`config.mk`:
```
export PLATFORM = asap7
export DESIGN_NAME = uart_tx_mmio
export DESIGN_NICKNAME = d
export VERILOG_FILES = /design/src/rtl/uart_tx_mmio.sv
export SDC_FILE = /design/constraint.sdc
export NUM_CORES = 1
export LEC_CHECK = 0
export BUFFER_PORTS_ARGS = -buffer_cell BUFx4_ASAP7_75t_R
export CORE_MARGIN = 1.5
export CORE_UTILIZATION = 61
export CORNER = TC
export CTS_BUF_LIST = BUFx8_ASAP7_75t_R BUFx16f_ASAP7_75t_R
export CTS_CLUSTER_DIAMETER = 10
export DETAILED_ROUTE_END_ITERATION = 10
export PLACE_DENSITY = 0.87
export SETUP_SLACK_MARGIN = 40.0
export SYNTH_ARGS = -nofsm -noshare
export SYNTH_HDL_FRONTEND = slang
export SYNTH_SLANG_ARGS = --single-unit
export TNS_END_PERCENT = 30
```
`constraint.sdc`:
```
# times in ps, capacitances in fF
create_clock -name clk -period 545 [get_ports clk]
set_clock_uncertainty 20 [all_clocks]
set_input_delay 109 -clock clk [delete_from_list [all_inputs] [get_ports clk]]
set_output_delay 109 -clock clk [all_outputs]
set_load 1 [all_outputs]
```
`src/rtl/uart_tx_mmio.sv`:
```
// Memory-mapped UART transmitter: byte FIFO behind a DATA/STATUS register pair, 8N1 serialiser.
// Optional: define UART_TX_PARITY_EN to add an even-parity bit between the data and stop bits.
module uart_tx_mmio #(
   parameter logic [15:0] BASE_ADDR = 16'hD000,
   parameter int unsigned CLK_DIV   = 434,
   parameter int unsigned FIFO_AW   = 3
) (
   input  logic        clk,
   input  logic        rst,
   input  logic [15:0] address,
   input  logic        read_write,
   input  logic [7:0]  data_write,
   output logic [7:0]  data_read,
   output logic        sel,
   output logic        tx,
   output logic        irq
);
   localparam int unsigned DEPTH     = 1 << FIFO_AW;
   localparam logic [15:0] STAT_ADDR = BASE_ADDR + 16'd1;
   localparam logic [15:0] BAUD_LAST = 16'(CLK_DIV - 1);

   typedef logic [FIFO_AW:0] ptr_t;

   typedef enum logic [2:0] {
      S_IDLE,
      S_START,
      S_DATA,
`ifdef UART_TX_PARITY_EN
      S_PARITY,
`endif
      S_STOP
   } state_t;

   state_t      state_q, state_d;
   logic [15:0] baud_q, baud_d;
   logic [2:0]  bit_q, bit_d;
   logic [7:0]  shift_q, shift_d;
   logic        tx_q, tx_d;
   logic        irq_q, irq_d;
   logic        ovf_q, ovf_d;
   ptr_t        wptr_q, wptr_d, rptr_q, rptr_d;
`ifdef UART_TX_PARITY_EN
   logic        par_q, par_d;
`endif

   logic [7:0]  mem [DEPTH];
   logic [7:0]  head;
   logic [7:0]  status;
   ptr_t        count;
   logic        full, empty, wr_data, wr_stat, push, pop;

   assign sel     = (address == BASE_ADDR) || (address == STAT_ADDR);
   assign wr_data = !read_write && (address == BASE_ADDR);
   assign wr_stat = !read_write && (address == STAT_ADDR);

   assign empty = (wptr_q == rptr_q);
   assign full  = (wptr_q[FIFO_AW] != rptr_q[FIFO_AW]) &&
                  (wptr_q[FIFO_AW-1:0] == rptr_q[FIFO_AW-1:0]);
   assign count = wptr_q - rptr_q;
   assign push  = wr_data && !full;
   assign head  = mem[rptr_q[FIFO_AW-1:0]];

   assign status    = {4'(count), ovf_q, (state_q != S_IDLE), empty, full};
   assign data_read = (read_write && (address == STAT_ADDR)) ? status : 8'h00;

   assign tx  = tx_q;
   assign irq = irq_q;

   always_comb begin
      state_d = state_q;
      baud_d  = baud_q;
      bit_d   = bit_q;
      shift_d = shift_q;
      pop     = 1'b0;
`ifdef UART_TX_PARITY_EN
      par_d   = par_q;
`endif
      case (state_q)
         S_IDLE: begin
            if (!empty) begin
               pop     = 1'b1;
               shift_d = head;
`ifdef UART_TX_PARITY_EN
               par_d   = ^head;
`endif
               baud_d  = '0;
               state_d = S_START;
            end
         end
         S_START: begin
            if (baud_q == BAUD_LAST) begin
               baud_d  = '0;
               bit_d   = '0;
               state_d = S_DATA;
            end else begin
               baud_d = baud_q + 16'd1;
            end
         end
         S_DATA: begin
            if (baud_q == BAUD_LAST) begin
               baud_d  = '0;
               shift_d = shift_q >> 1;
               bit_d   = bit_q + 3'd1;
               if (bit_q == 3'd7) begin
`ifdef UART_TX_PARITY_EN
                  state_d = S_PARITY;
`else
                  state_d = S_STOP;
`endif
               end
            end else begin
               baud_d = baud_q + 16'd1;
            end
         end
`ifdef UART_TX_PARITY_EN
         S_PARITY: begin
            if (baud_q == BAUD_LAST) begin
               baud_d  = '0;
               state_d = S_STOP;
            end else begin
               baud_d = baud_q + 16'd1;
            end
         end
`endif
         S_STOP: begin
            if (baud_q == BAUD_LAST) begin
               baud_d = '0;
               // Chain straight into the next start bit so queued bytes leave with no idle gap.
               if (!empty) begin
                  pop     = 1'b1;
                  shift_d = head;
`ifdef UART_TX_PARITY_EN
                  par_d   = ^head;
`endif
                  state_d = S_START;
               end else begin
                  state_d = S_IDLE;
               end
            end else begin
               baud_d = baud_q + 16'd1;
            end
         end
         default: state_d = S_IDLE;
      endcase

      wptr_d = wptr_q + ptr_t'(push);
      rptr_d = rptr_q + ptr_t'(pop);

      ovf_d = ovf_q;
      if (wr_stat)
         ovf_d = 1'b0;
      else if (wr_data && full)
         ovf_d = 1'b1;

      // Output registers are loaded from next-state so tx/irq change on the same edge as the FSM.
      case (state_d)
         S_START:  tx_d = 1'b0;
         S_DATA:   tx_d = shift_d[0];
`ifdef UART_TX_PARITY_EN
         S_PARITY: tx_d = par_d;
`endif
         default:  tx_d = 1'b1;
      endcase
      irq_d = (wptr_d == rptr_d) && (state_d == S_IDLE);
   end

   always_ff @(posedge clk or posedge rst) begin
      if (rst) begin
         state_q <= S_IDLE;
         baud_q  <= '0;
         bit_q   <= '0;
         shift_q <= '0;
         tx_q    <= 1'b1;
         irq_q   <= 1'b1;
         ovf_q   <= 1'b0;
         wptr_q  <= '0;
         rptr_q  <= '0;
`ifdef UART_TX_PARITY_EN
         par_q   <= 1'b0;
`endif
      end else begin
         state_q <= state_d;
         baud_q  <= baud_d;
         bit_q   <= bit_d;
         shift_q <= shift_d;
         tx_q    <= tx_d;
         irq_q   <= irq_d;
         ovf_q   <= ovf_d;
         wptr_q  <= wptr_d;
         rptr_q  <= rptr_d;
`ifdef UART_TX_PARITY_EN
         par_q   <= par_d;
`endif
      end
   end

   always_ff @(posedge clk) begin
      if (push)
         mem[wptr_q[FIFO_AW-1:0]] <= data_write;
   end

endmodule
```
==> results.py, run 1 <==
metrics = {
    "yosys": {
        "synth_most_common_cell": "OA21x2",
        "synth.avg_cell_area_sq_um": 0.139,
        "ys_warn_count": 1,
        "synth.cell_area_sq_um": 81.3,
        "async_flop_share_pct": 38.5,
        "yosys.area.top_type_share_pct": 23.0,
        "postSynthRegisterBits": 104,
        "synth_cells": 584,
        "yosysSeqAreaShare_pct": 41.6,
        "ys_top_cells_by_count": "84 x OA21x2, 79 x NAND2x1, 64 x DFFHQNx1, 43 x AO21x1",
        "yosysUniqueCellTypes": 36,
        "synth_area_leaders": "DFFHQNx1 23%, DFFASRHQNx1 19%, OA21x2 11%, NAND2x1 8.5%, AO21x1 4.6%",
        "synth_ff_type": "DFFHQNx1",
        "yosys.area.top_type": "DFFHQNx1",
    },
    "route": {
        "vias_per_cell": 7.36,
        "drt_wl_total_microns": 1480,
        "first_iter_violations": 109,
        "m2_length_microns": 547,
        "wire_per_inst_microns": 2.01,
        "drc": 0,
        "detail-route-antenna-nets": 0,
        "wl_m4_microns": 172,
        "dr_total_vias": 5421,
        "first_pass_iters": 2,
        "wl_m3_microns": 743,
    },
    "placed_design": {
        "portBuffers": 37,
        "dp_slack_ps": 44.9,
        "dp_hpwl_microns": 1040,
        "gp_congestion": 0.553,
    },
    "clocking": {
        "tritoncts": "built",
        "ctsResizeCount": 0,
        "clockBufferDepth": 2,
        "clkTransAtPathRegs_ps": 20,
        "hold_buffers": 0,
        "cts_setup_buffers": 0,
        "cts-htree-levels": 3,
        "cts_buffers": 9,
        "cts-root-buf": "BUFx8",
        "clk_latency_ps": 59,
        "cts_num_sinks": 104,
    },
    "power": {
        "power.total_uw": 366,
        "vdd_ir_drop_max_v": 0.00210,
        "leakagePower_uw": 0.0894,
        "power.density_nw_per_um2": 4110,
    },
    "global_routing": {
        "grt_pass1_vias": 4908,
        "grt_overflow_total": 0,
        "track_usage_pct": 8.63,
        "grt_max_degree": 41,
        "grt_pass1_wl_microns": 2400,
    },
    "job": {
        "maxCapViolCount": 0,
    },
    "timing": {
        "relSlewSlack_pct": 39.3,
        "slew_violations": 0,
        "worst_pin_slew_ps": 194,
        "setup_tns_ps": 0,
        "fin_crit_sh_pct": 88.8,
        "fin_ws_ps": 60.9,
        "final.min_clock_period_ps": 484,
        "hold_viol": 0,
        "fmax_mhz": 2070,
        "finalSetupViolations": 0,
        "hold-worst-slack_ps": 41.2,
        "rsz0062_at_grt": "false",
    },
    "worst_setup_path": {
        "path_class": "flop to primary output",
        "cp-start-kind": "flop",
        "timing.rr.start": "wptr_q[0]$_DFF_PP0_",
        "critPathArrivalTime_ps": 355,
        "reg2reg_to": "mem[4][0]$_DFFE_PP_",
        "worstPathRequired_ps": 416,
        "r2r_slack_ps": 118,
        "cp-end-kind": "primary output",
        "reg2regPathDepth": 6,
        "cp_max_fo": 10,
    },
    "floorplan": {
        "die_width_microns": 14.5,
        "core_sq_um": 130,
        "rows": 42,
        "die_y_microns": 14.5,
        "dieArea_sq_um": 212,
        "initial_core_util_pct": 62.3,
        "floorplan.io_pins": 38,
    },
    "cells_and_area": {
        "antennaDiodeCount": 0,
        "multi_input_area_sq_um": 41.2,
        "final_nets": 677,
        "drive_gt1_share_pct": 36.4,
        "seq_area_sq_um": 33.8,
        "final_util_pct": 68.4,
        "fill_cells": 650,
        "syn2layout_area_growth_pct": 9.72,
    },
    "hold_path": {
        "holdCritPathClass": "flop to flop",
        "min-delay-start": "ovf_q$_DFFE_PP0P_",
        "min_to": "ovf_q$_DFFE_PP0P_",
        "min_path_cells": 1,
    },
    "run_status": {
        "status": "complete, no violations",
    },
}
-- through the flow --
| step | cells | instance area (sq um) |
|---|---|---|
| 6_report | 737 | 89.2 |
| 5_1_grt | 737 | 89.2 |
| 4_1_cts | 734 | 88.9 |
| 3_5_place_dp | 718 | 86.1 |
| 3_3_place_gp | 718 | 86.1 |
| 2_1_floorplan | 623 | 83.0 |
-- worst max path at each step --
stage                             start                   to  slack, ps  cells past startpoint
floorplan           rptr_q[0]$_DFF_PP0_         data_read[6]        111                      9
global placement            address[11]  mem[4][3]$_DFFE_PP_         55                      7
detailed placement          address[11]  mem[3][0]$_DFFE_PP_         45                      7
CTS                 rptr_q[0]$_DFF_PP0_         data_read[7]         41                      9
global route        rptr_q[0]$_DFF_PP0_         data_read[7]         48                     10
finish              rptr_q[0]$_DFF_PP0_         data_read[7]         61                     10
-- cell usage in the layout (no fill, tap or decap), types with 9 or more instances in the layout --
master,count
BUFx8,10
OA21x2,84
TIEHIx1,40
BUFx4,37
OR2x2,20
AND4x1,9
AND2x2,26
DFFASRHQNx1,40
OR4x1,17
OA211x2,18
NAND2x1,79
OR3x1,12
AO21x1,43
AOI211x1,13
NOR2x1,14
XNOR2x2,11
INVx1,40
BUFx3,16
OAI21x1,11
AND3x1,10
DFFHQNx1,64
-- flip-flops by register name, indices dropped and copies added (netlist names) --
signal and cells:
baud_q 16, bit_q 3, irq 1, mem 64, ovf_q 1, rptr_q 4, shift_q 8, state_q 2
tx 1, wptr_q 4
-- per-layer routing --
layer	share of wire, %	up-vias	global-route usage (%)
M7	0	-	0
M6	0	0	0
M5	1.1	0	1.67
M4	12	14	2.36
M3	50	339	17.7
M2	37	2992	20.2
M1	-	2076	-
-- area by class of cell --
cell class	count	share of cell area, %
clock buffer	10	1.96
clock inverter	6	1.24
inverter	40	1.96
multi-input combinational	399	46.2
sequential	104	37.9
tap	84	2.75
tie	40	1.96
timing repair buffer	54	5.97
-- critical path, stage by stage, from the launching register on --
cell         delay, ps
DFFASRHQNx1         57
BUFx3               27
BUFx3               30
INVx1               14
AND2x2              23
FAx1                21
INVx1               17
FAx1                27
XNOR2x2             44
NOR2x1              10
BUFx4               26
-- power by group --
group / total [uW] / switching, uW / internal, uW
clock network: 160 / 88.6 / 71.2
registers: 195 / 0.0112 / 195
logic: 12.1 / 7.18 / 4.85
-- cell families after synthesis --
logic type,count (synthesis),share of synthesized area [%]
compound gates,182,24.4
simple gates,198,22.5
xor+xnor,17,3.35
other cells,1,0.0538
buf+inv,80,7.60
fa+ha+maj,2,0.502
flops,104,41.6
No activity file was read; power rests on OpenSTA's default activity.
==> run 2: changes to the inputs <==
--- a/config.mk
+++ b/config.mk
@@ -7,3 +7,3 @@
 export LEC_CHECK = 0
-export BUFFER_PORTS_ARGS = -buffer_cell BUFx4_ASAP7_75t_R
+export BUFFER_PORTS_ARGS = -buffer_cell BUFx2_ASAP7_75t_R
 export CORE_MARGIN = 1.5
==> constraint.sdc (replaced) <==
# times in ps, capacitances in fF
create_clock -name clk -period 545 [get_ports clk]
set_clock_uncertainty 20 [all_clocks]
set_input_delay 163.5 -clock clk [delete_from_list [all_inputs] [get_ports clk]]
set_output_delay 163.5 -clock clk [all_outputs]
set_load 1 [all_outputs]
==> run 2 against run 1 <==
Against the previous run: the run now ends with setup timing unresolved; clock power about the same; cell count up 0.54%; sequential power about the same; via count down 1.9%; die area unchanged; critical endpoint is now data_read[3]; largest power group unchanged.
==> results.py, run 2 (synthesis gave the netlist of run 1 again) <==
metrics = {
    "placed_design": {
        "dp_hpwl_microns": 1020,
        "placed_cell_area_sq_um": 85.5,
        "portBuffers": 37,
        "dp_cells": 722,
        "dp_slack_ps": -12.3,
        "gp_congestion": 0.541,
    },
    "global_routing": {
        "grt_overflow_total": 0,
        "grt_pass1_vias": 5073,
        "grt_max_degree": 38,
        "grt_pass1_wl_microns": 2390,
        "track_usage_pct": 8.63,
    },
    "timing": {
        "final.min_clock_period_ps": 548,
        "relSlewSlack_pct": 52.1,
        "rsz0062_at_grt": "true",
        "worst_pin_slew_ps": 153,
        "fin_crit_sh_pct": 101,
        "slew_violations": 0,
        "fmax_mhz": 1830,
        "hold_viol": 0,
        "fin_ws_ps": -2.84,
        "finalSetupViolations": 6,
    },
    "route": {
        "dr_total_vias": 5317,
        "drt_wl_total_microns": 1460,
        "m2_length_microns": 516,
        "first_iter_violations": 153,
        "wire_per_inst_microns": 1.96,
        "detail-route-antenna-nets": 0,
        "vias_per_cell": 7.18,
        "wl_m4_microns": 140,
        "wl_m3_microns": 752,
        "first_pass_iters": 4,
        "drc": 0,
    },
    "worst_setup_path": {
        "worstPathRequired_ps": 362,
        "critPathTopFamily": "simple AND/OR/NAND/NOR gates",
        "timing.rr.start": "wptr_q[1]$_DFF_PP0_",
        "reg2reg_to": "mem[2][3]$_DFFE_PP_",
        "cp-end-kind": "primary output",
        "cp-start-kind": "input pin",
        "crit_slowest_cell": "OR5x1",
        "max_stage_delay_ps": 46,
        "critPathArrivalTime_ps": 364,
        "path_class": "input pin to primary output",
        "crit_path_cell_trace": "BUFx12f -> INVx5 -> OR4x1 -> OR4x1 -> OR5x1 -> BUFx6f -> NOR2x1 -> BUFx3",
        "cp_max_fo": 6,
        "worst-path-buf-inv": 4,
        "r2r_slack_ps": 132,
        "cp_common_cell": "OR4x1",
        "reg2regPathDepth": 7,
    },
    "floorplan": {
        "dieArea_sq_um": 212,
        "rows": 42,
        "die_y_microns": 14.5,
        "core_sq_um": 130,
        "initial_core_util_pct": 62.3,
        "die_width_microns": 14.5,
        "floorplan.io_pins": 38,
    },
    "run_status": {
        "violations": "setup timing",
        "status": "finished with violations",
    },
    "clocking": {
        "clockBufferDepth": 2,
        "clkTransAtPathRegs_ps": 19,
        "tritoncts": "built",
        "clk_latency_ps": 57,
        "cts_num_sinks": 104,
        "cts-htree-levels": 3,
        "cts-root-buf": "BUFx8",
        "cts_buffers": 9,
    },
    "power": {
        "leakagePower_uw": 0.0895,
        "power.density_nw_per_um2": 4100,
        "vdd_ir_drop_max_v": 0.00211,
        "power.total_uw": 366,
    },
    "cells_and_area": {
        "fill_cells": 642,
        "final_nets": 681,
        "multi_input_area_sq_um": 41.5,
        "largest_reg_flops": 64,
        "stdcell_count": 741,
        "finish.instance_area_sq_um": 89.1,
        "seq_area_sq_um": 33.8,
        "final_cell_mix": "84 x OA21x2, 79 x NAND2x1, 64 x DFFHQNx1, 43 x AO21x1",
        "final_common_cell": "OA21x2",
        "antennaDiodeCount": 0,
        "syn2layout_area_growth_pct": 9.61,
        "drive_gt1_share_pct": 37.4,
    },
    "job": {
        "maxCapViolCount": 0,
    },
    "hold_path": {
        "min_to": "baud_q[15]$_DFFE_PP0P_",
        "holdCritPathClass": "flop to flop",
        "min-delay-start": "baud_q[15]$_DFFE_PP0P_",
        "min_path_cells": 1,
    },
}
==> run 2: cell count changes in the layout (fill, tap and decap cells not counted), moves of 2 or more <==
cell,change
BUFx3,+12
BUFx6f,+2
NOR2x2,+2
BUFx2,+26
NOR2x1,-2
BUFx4,-37
==> run 2: how the worst max path moves through the flow <==
stage                      from           end  cells after the start
finish              address[12]  data_read[3]                      8
global route        address[12]  data_read[3]                      8
global placement    address[12]  data_read[1]                      8
floorplan           address[12]  data_read[0]                      6
CTS                 address[12]  data_read[2]                      8
detailed placement  address[12]  data_read[1]                      8
==> run 2: per-stage QoR <==
stage          util, %  setup TNS (ps)  hold WS, ps
6_report          68.3           -10.1         39.7
5_1_grt           68.3           -29.9         42.6
4_1_cts           68.3           -31.6         39.9
3_5_place_dp      65.6           -64.5         40.4
3_3_place_gp      65.6           -48.4         39.7
2_1_floorplan        -               0         37.2
==> run 2: metal layers <==
| layer | share of wire, % | GRT usage [%] |
|---|---|---|
| M2 | 35 | 18.5 |
| M3 | 52 | 18.5 |
| M4 | 9.6 | 2.84 |
| M5 | 3.2 | 1.88 |
| M6 | 0 | 0 |
| M7 | 0 | 0 |
==> run 2: where the power goes <==
group          internal [uW]  switching (uW)  total [uW]
logic                   3.71            7.39        11.2
clock network           79.7            79.8         160
registers                195         0.00718         195
==> run 2: layout make-up <==
class	instances	area share, %
inverter	40	2.05
tie	40	1.96
sequential	104	38.0
clock inverter	5	0.736
clock buffer	11	2.32
multi-input combinational	399	46.6
tap	84	2.75
timing repair buffer	58	5.66
==> run 2: repair_timing <==
action | in CTS | in global routing
setup buffers | 2 | 1
resized for setup | 18 | 0
setup endpoints to repair | 9 | 9
hold buffers | 0 | 0
pin swaps | 5 | 4
==> run 2: worst register-to-register path, stage delays in order (launching register included) <==
cell         delay (ps)
DFFASRHQNx1         104
XNOR2x2              52
AND4x1               19
OR5x1                69
OR4x1                64
BUFx6f               34
NAND2x1              17
OA21x2               23
==> run 3: changes to the inputs <==
CORE_ASPECT_RATIO = 1.4   (was not set)
==> run 3 against run 2 <==
Against the previous run: the run now ends clean; global-route usage up 0.060 points; first-iteration DRC count is 24% lower; fmax up 1.8%; combinational power about the same; clock power up 10%; hold slack gained 1.5 ps; critical path depth stayed put; sequential share of layout area shrank 0.36 points; sequential power about the same; register-to-register slack is essentially flat; critical endpoint is now data_read[1]; largest power group unchanged.
==> results.py, run 3 (synthesis gave the netlist of run 1 again) <==
metrics = {
    "run_status": {
        "status": "complete, no violations",
    },
    "worst_setup_path": {
        "max_stage_delay_ps": 43,
        "crit_start": "address[12]",
        "cp_max_fo": 6,
        "crit_slowest_cell": "OR5x1",
        "path_class": "input pin to primary output",
        "worst-path-buf-inv": 4,
        "endpoint": "data_read[1]",
        "worstPathRequired_ps": 362,
        "critPathArrivalTime_ps": 354,
        "worstSetupPathDepth": 8,
        "crit_path_cell_trace": "BUFx6f -> INVx5 -> OR4x1 -> OR4x1 -> OR5x1 -> BUFx6f -> NOR2x1 -> BUFx3",
        "critPathTopFamily": "simple AND/OR/NAND/NOR gates",
        "r2r_slack_ps": 132,
        "cp-start-kind": "input pin",
        "reg2regPathDepth": 7,
        "cp-end-kind": "primary output",
        "reg2reg_to": "mem[7][1]$_DFFE_PP_",
        "timing.rr.start": "wptr_q[1]$_DFF_PP0_",
    },
    "timing": {
        "relSlewSlack_pct": 61.4,
        "worst_pin_slew_ps": 124,
        "hold_viol": 0,
        "slew_violations": 0,
        "hold-worst-slack_ps": 41.2,
        "fin_crit_sh_pct": 98.7,
        "fmax_mhz": 1860,
        "finalSetupViolations": 0,
        "final.min_clock_period_ps": 538,
        "rsz0062_at_grt": "true",
    },
    "placed_design": {
        "dp_cells": 737,
        "gp_congestion": 0.541,
        "portBuffers": 37,
        "dp_hpwl_microns": 1040,
    },
    "cells_and_area": {
        "final_nets": 677,
        "antennaDiodeCount": 0,
        "syn2layout_area_growth_pct": 10.7,
        "final_cell_mix": "84 x OA21x2, 79 x NAND2x1, 64 x DFFHQNx1, 43 x AO21x1",
        "stdcell_count": 753,
        "largest_reg_flops": 64,
        "final_common_cell": "OA21x2",
        "fill_cells": 597,
        "drive_gt1_share_pct": 36.9,
    },
    "route": {
        "drt_wl_total_microns": 1510,
        "detail-route-antenna-nets": 0,
        "first_pass_iters": 5,
        "first_iter_violations": 117,
        "wire_per_inst_microns": 2.01,
        "dr_total_vias": 5450,
        "vias_per_cell": 7.24,
        "drc": 0,
    },
    "floorplan": {
        "die_width_microns": 12.8,
        "core_sq_um": 131,
        "initial_core_util_pct": 62.0,
        "floorplan.io_pins": 38,
        "die_y_microns": 16.7,
        "rows": 50,
        "dieArea_sq_um": 212,
    },
    "global_routing": {
        "grt_overflow_total": 0,
        "grt_max_degree": 41,
        "grt_pass1_wl_microns": 2440,
        "track_usage_pct": 8.69,
        "grt_pass1_vias": 5162,
    },
    "power": {
        "power.total_uw": 382,
        "power.density_nw_per_um2": 4240,
        "vdd_ir_drop_max_v": 0.00170,
        "leakagePower_uw": 0.0893,
    },
    "clocking": {
        "tritoncts": "built",
        "clockBufferDepth": 2,
        "clkTransAtPathRegs_ps": 19,
        "hold_buffers": 0,
        "cts_buffers": 9,
        "cts-root-buf": "BUFx8",
        "clk_latency_ps": 57,
        "cts_num_sinks": 104,
        "cts-htree-levels": 3,
        "cts_setup_buffers": 0,
    },
    "hold_path": {
        "min-delay-start": "baud_q[15]$_DFFE_PP0P_",
        "holdCritPathClass": "flop to flop",
    },
    "job": {
        "maxCapViolCount": 0,
    },
}
-- run 3: cell type report --
cell class | count | area, sq um | area share [%]
Inverter | 40 | 1.82 | 2.03
Tie cell | 40 | 1.75 | 1.94
Clock inverter | 4 | 1.04 | 1.15
Multi-Input combinational cell | 399 | 41.4 | 46.0
Timing Repair Buffer | 54 | 4.86 | 5.40
Sequential cell | 104 | 33.8 | 37.6
Clock buffer | 12 | 2.39 | 2.66
Tap cell | 100 | 2.92 | 3.24
-- run 3: metrics by stage --
step | util, % | setup WS, ps | cell area, sq um | TNS, ps
final | 68.6 | 7.04 | 90.0 | 0
after global routing | 68.6 | 1.38 | 90.0 | 0
after CTS | 68.6 | 2.96 | 90.0 | 0
after detailed placement | 65.6 | -1.06 | 86.0 | -2.70
after global placement | 65.6 | -1.14 | 86.0 | -1.59
after floorplan | - | 37.9 | 83.1 | 0
-- run 3: how the worst min path moves through the flow --
stage | end | cells past startpoint
final | baud_q[15]$_DFFE_PP0P_ | 1
after global routing | baud_q[15]$_DFFE_PP0P_ | 1
after detailed placement | baud_q[15]$_DFFE_PP0P_ | 1
after CTS | baud_q[15]$_DFFE_PP0P_ | 1
after global placement | baud_q[15]$_DFFE_PP0P_ | 1
after floorplan | baud_q[15]$_DFFE_PP0P_ | 1
-- run 3: repair_timing --
item                                    in CTS  in global routing
endpoints found under the hold margin        0                  0
pin swaps                                    3                  2
gates resized for setup                     16                  0
endpoints found under the setup margin       9                  9
-- run 3: layer usage --
metal / routed length, microns / GRT usage, % / part of all wire [%] / vias to the layer above
M7: 0 / 0 / 0 / -
M6: 0 / 0 / 0 / 0
M5: 50 / 2.45 / 3.3 / 0
M4: 112 / 1.64 / 7.4 / 49
M3: 852 / 20.3 / 56 / 323
M2: 498 / 17.3 / 33 / 3003
M1: - / - / - / 2075
-- run 3: power by group --
part / switching [uW] / internal [uW] / total (uW)
Clock: 83.6 / 92.1 / 176
Combinational: 7.40 / 3.93 / 11.4
Sequential: 0.0115 / 195 / 195
Total: 91.0 / 291 / 382
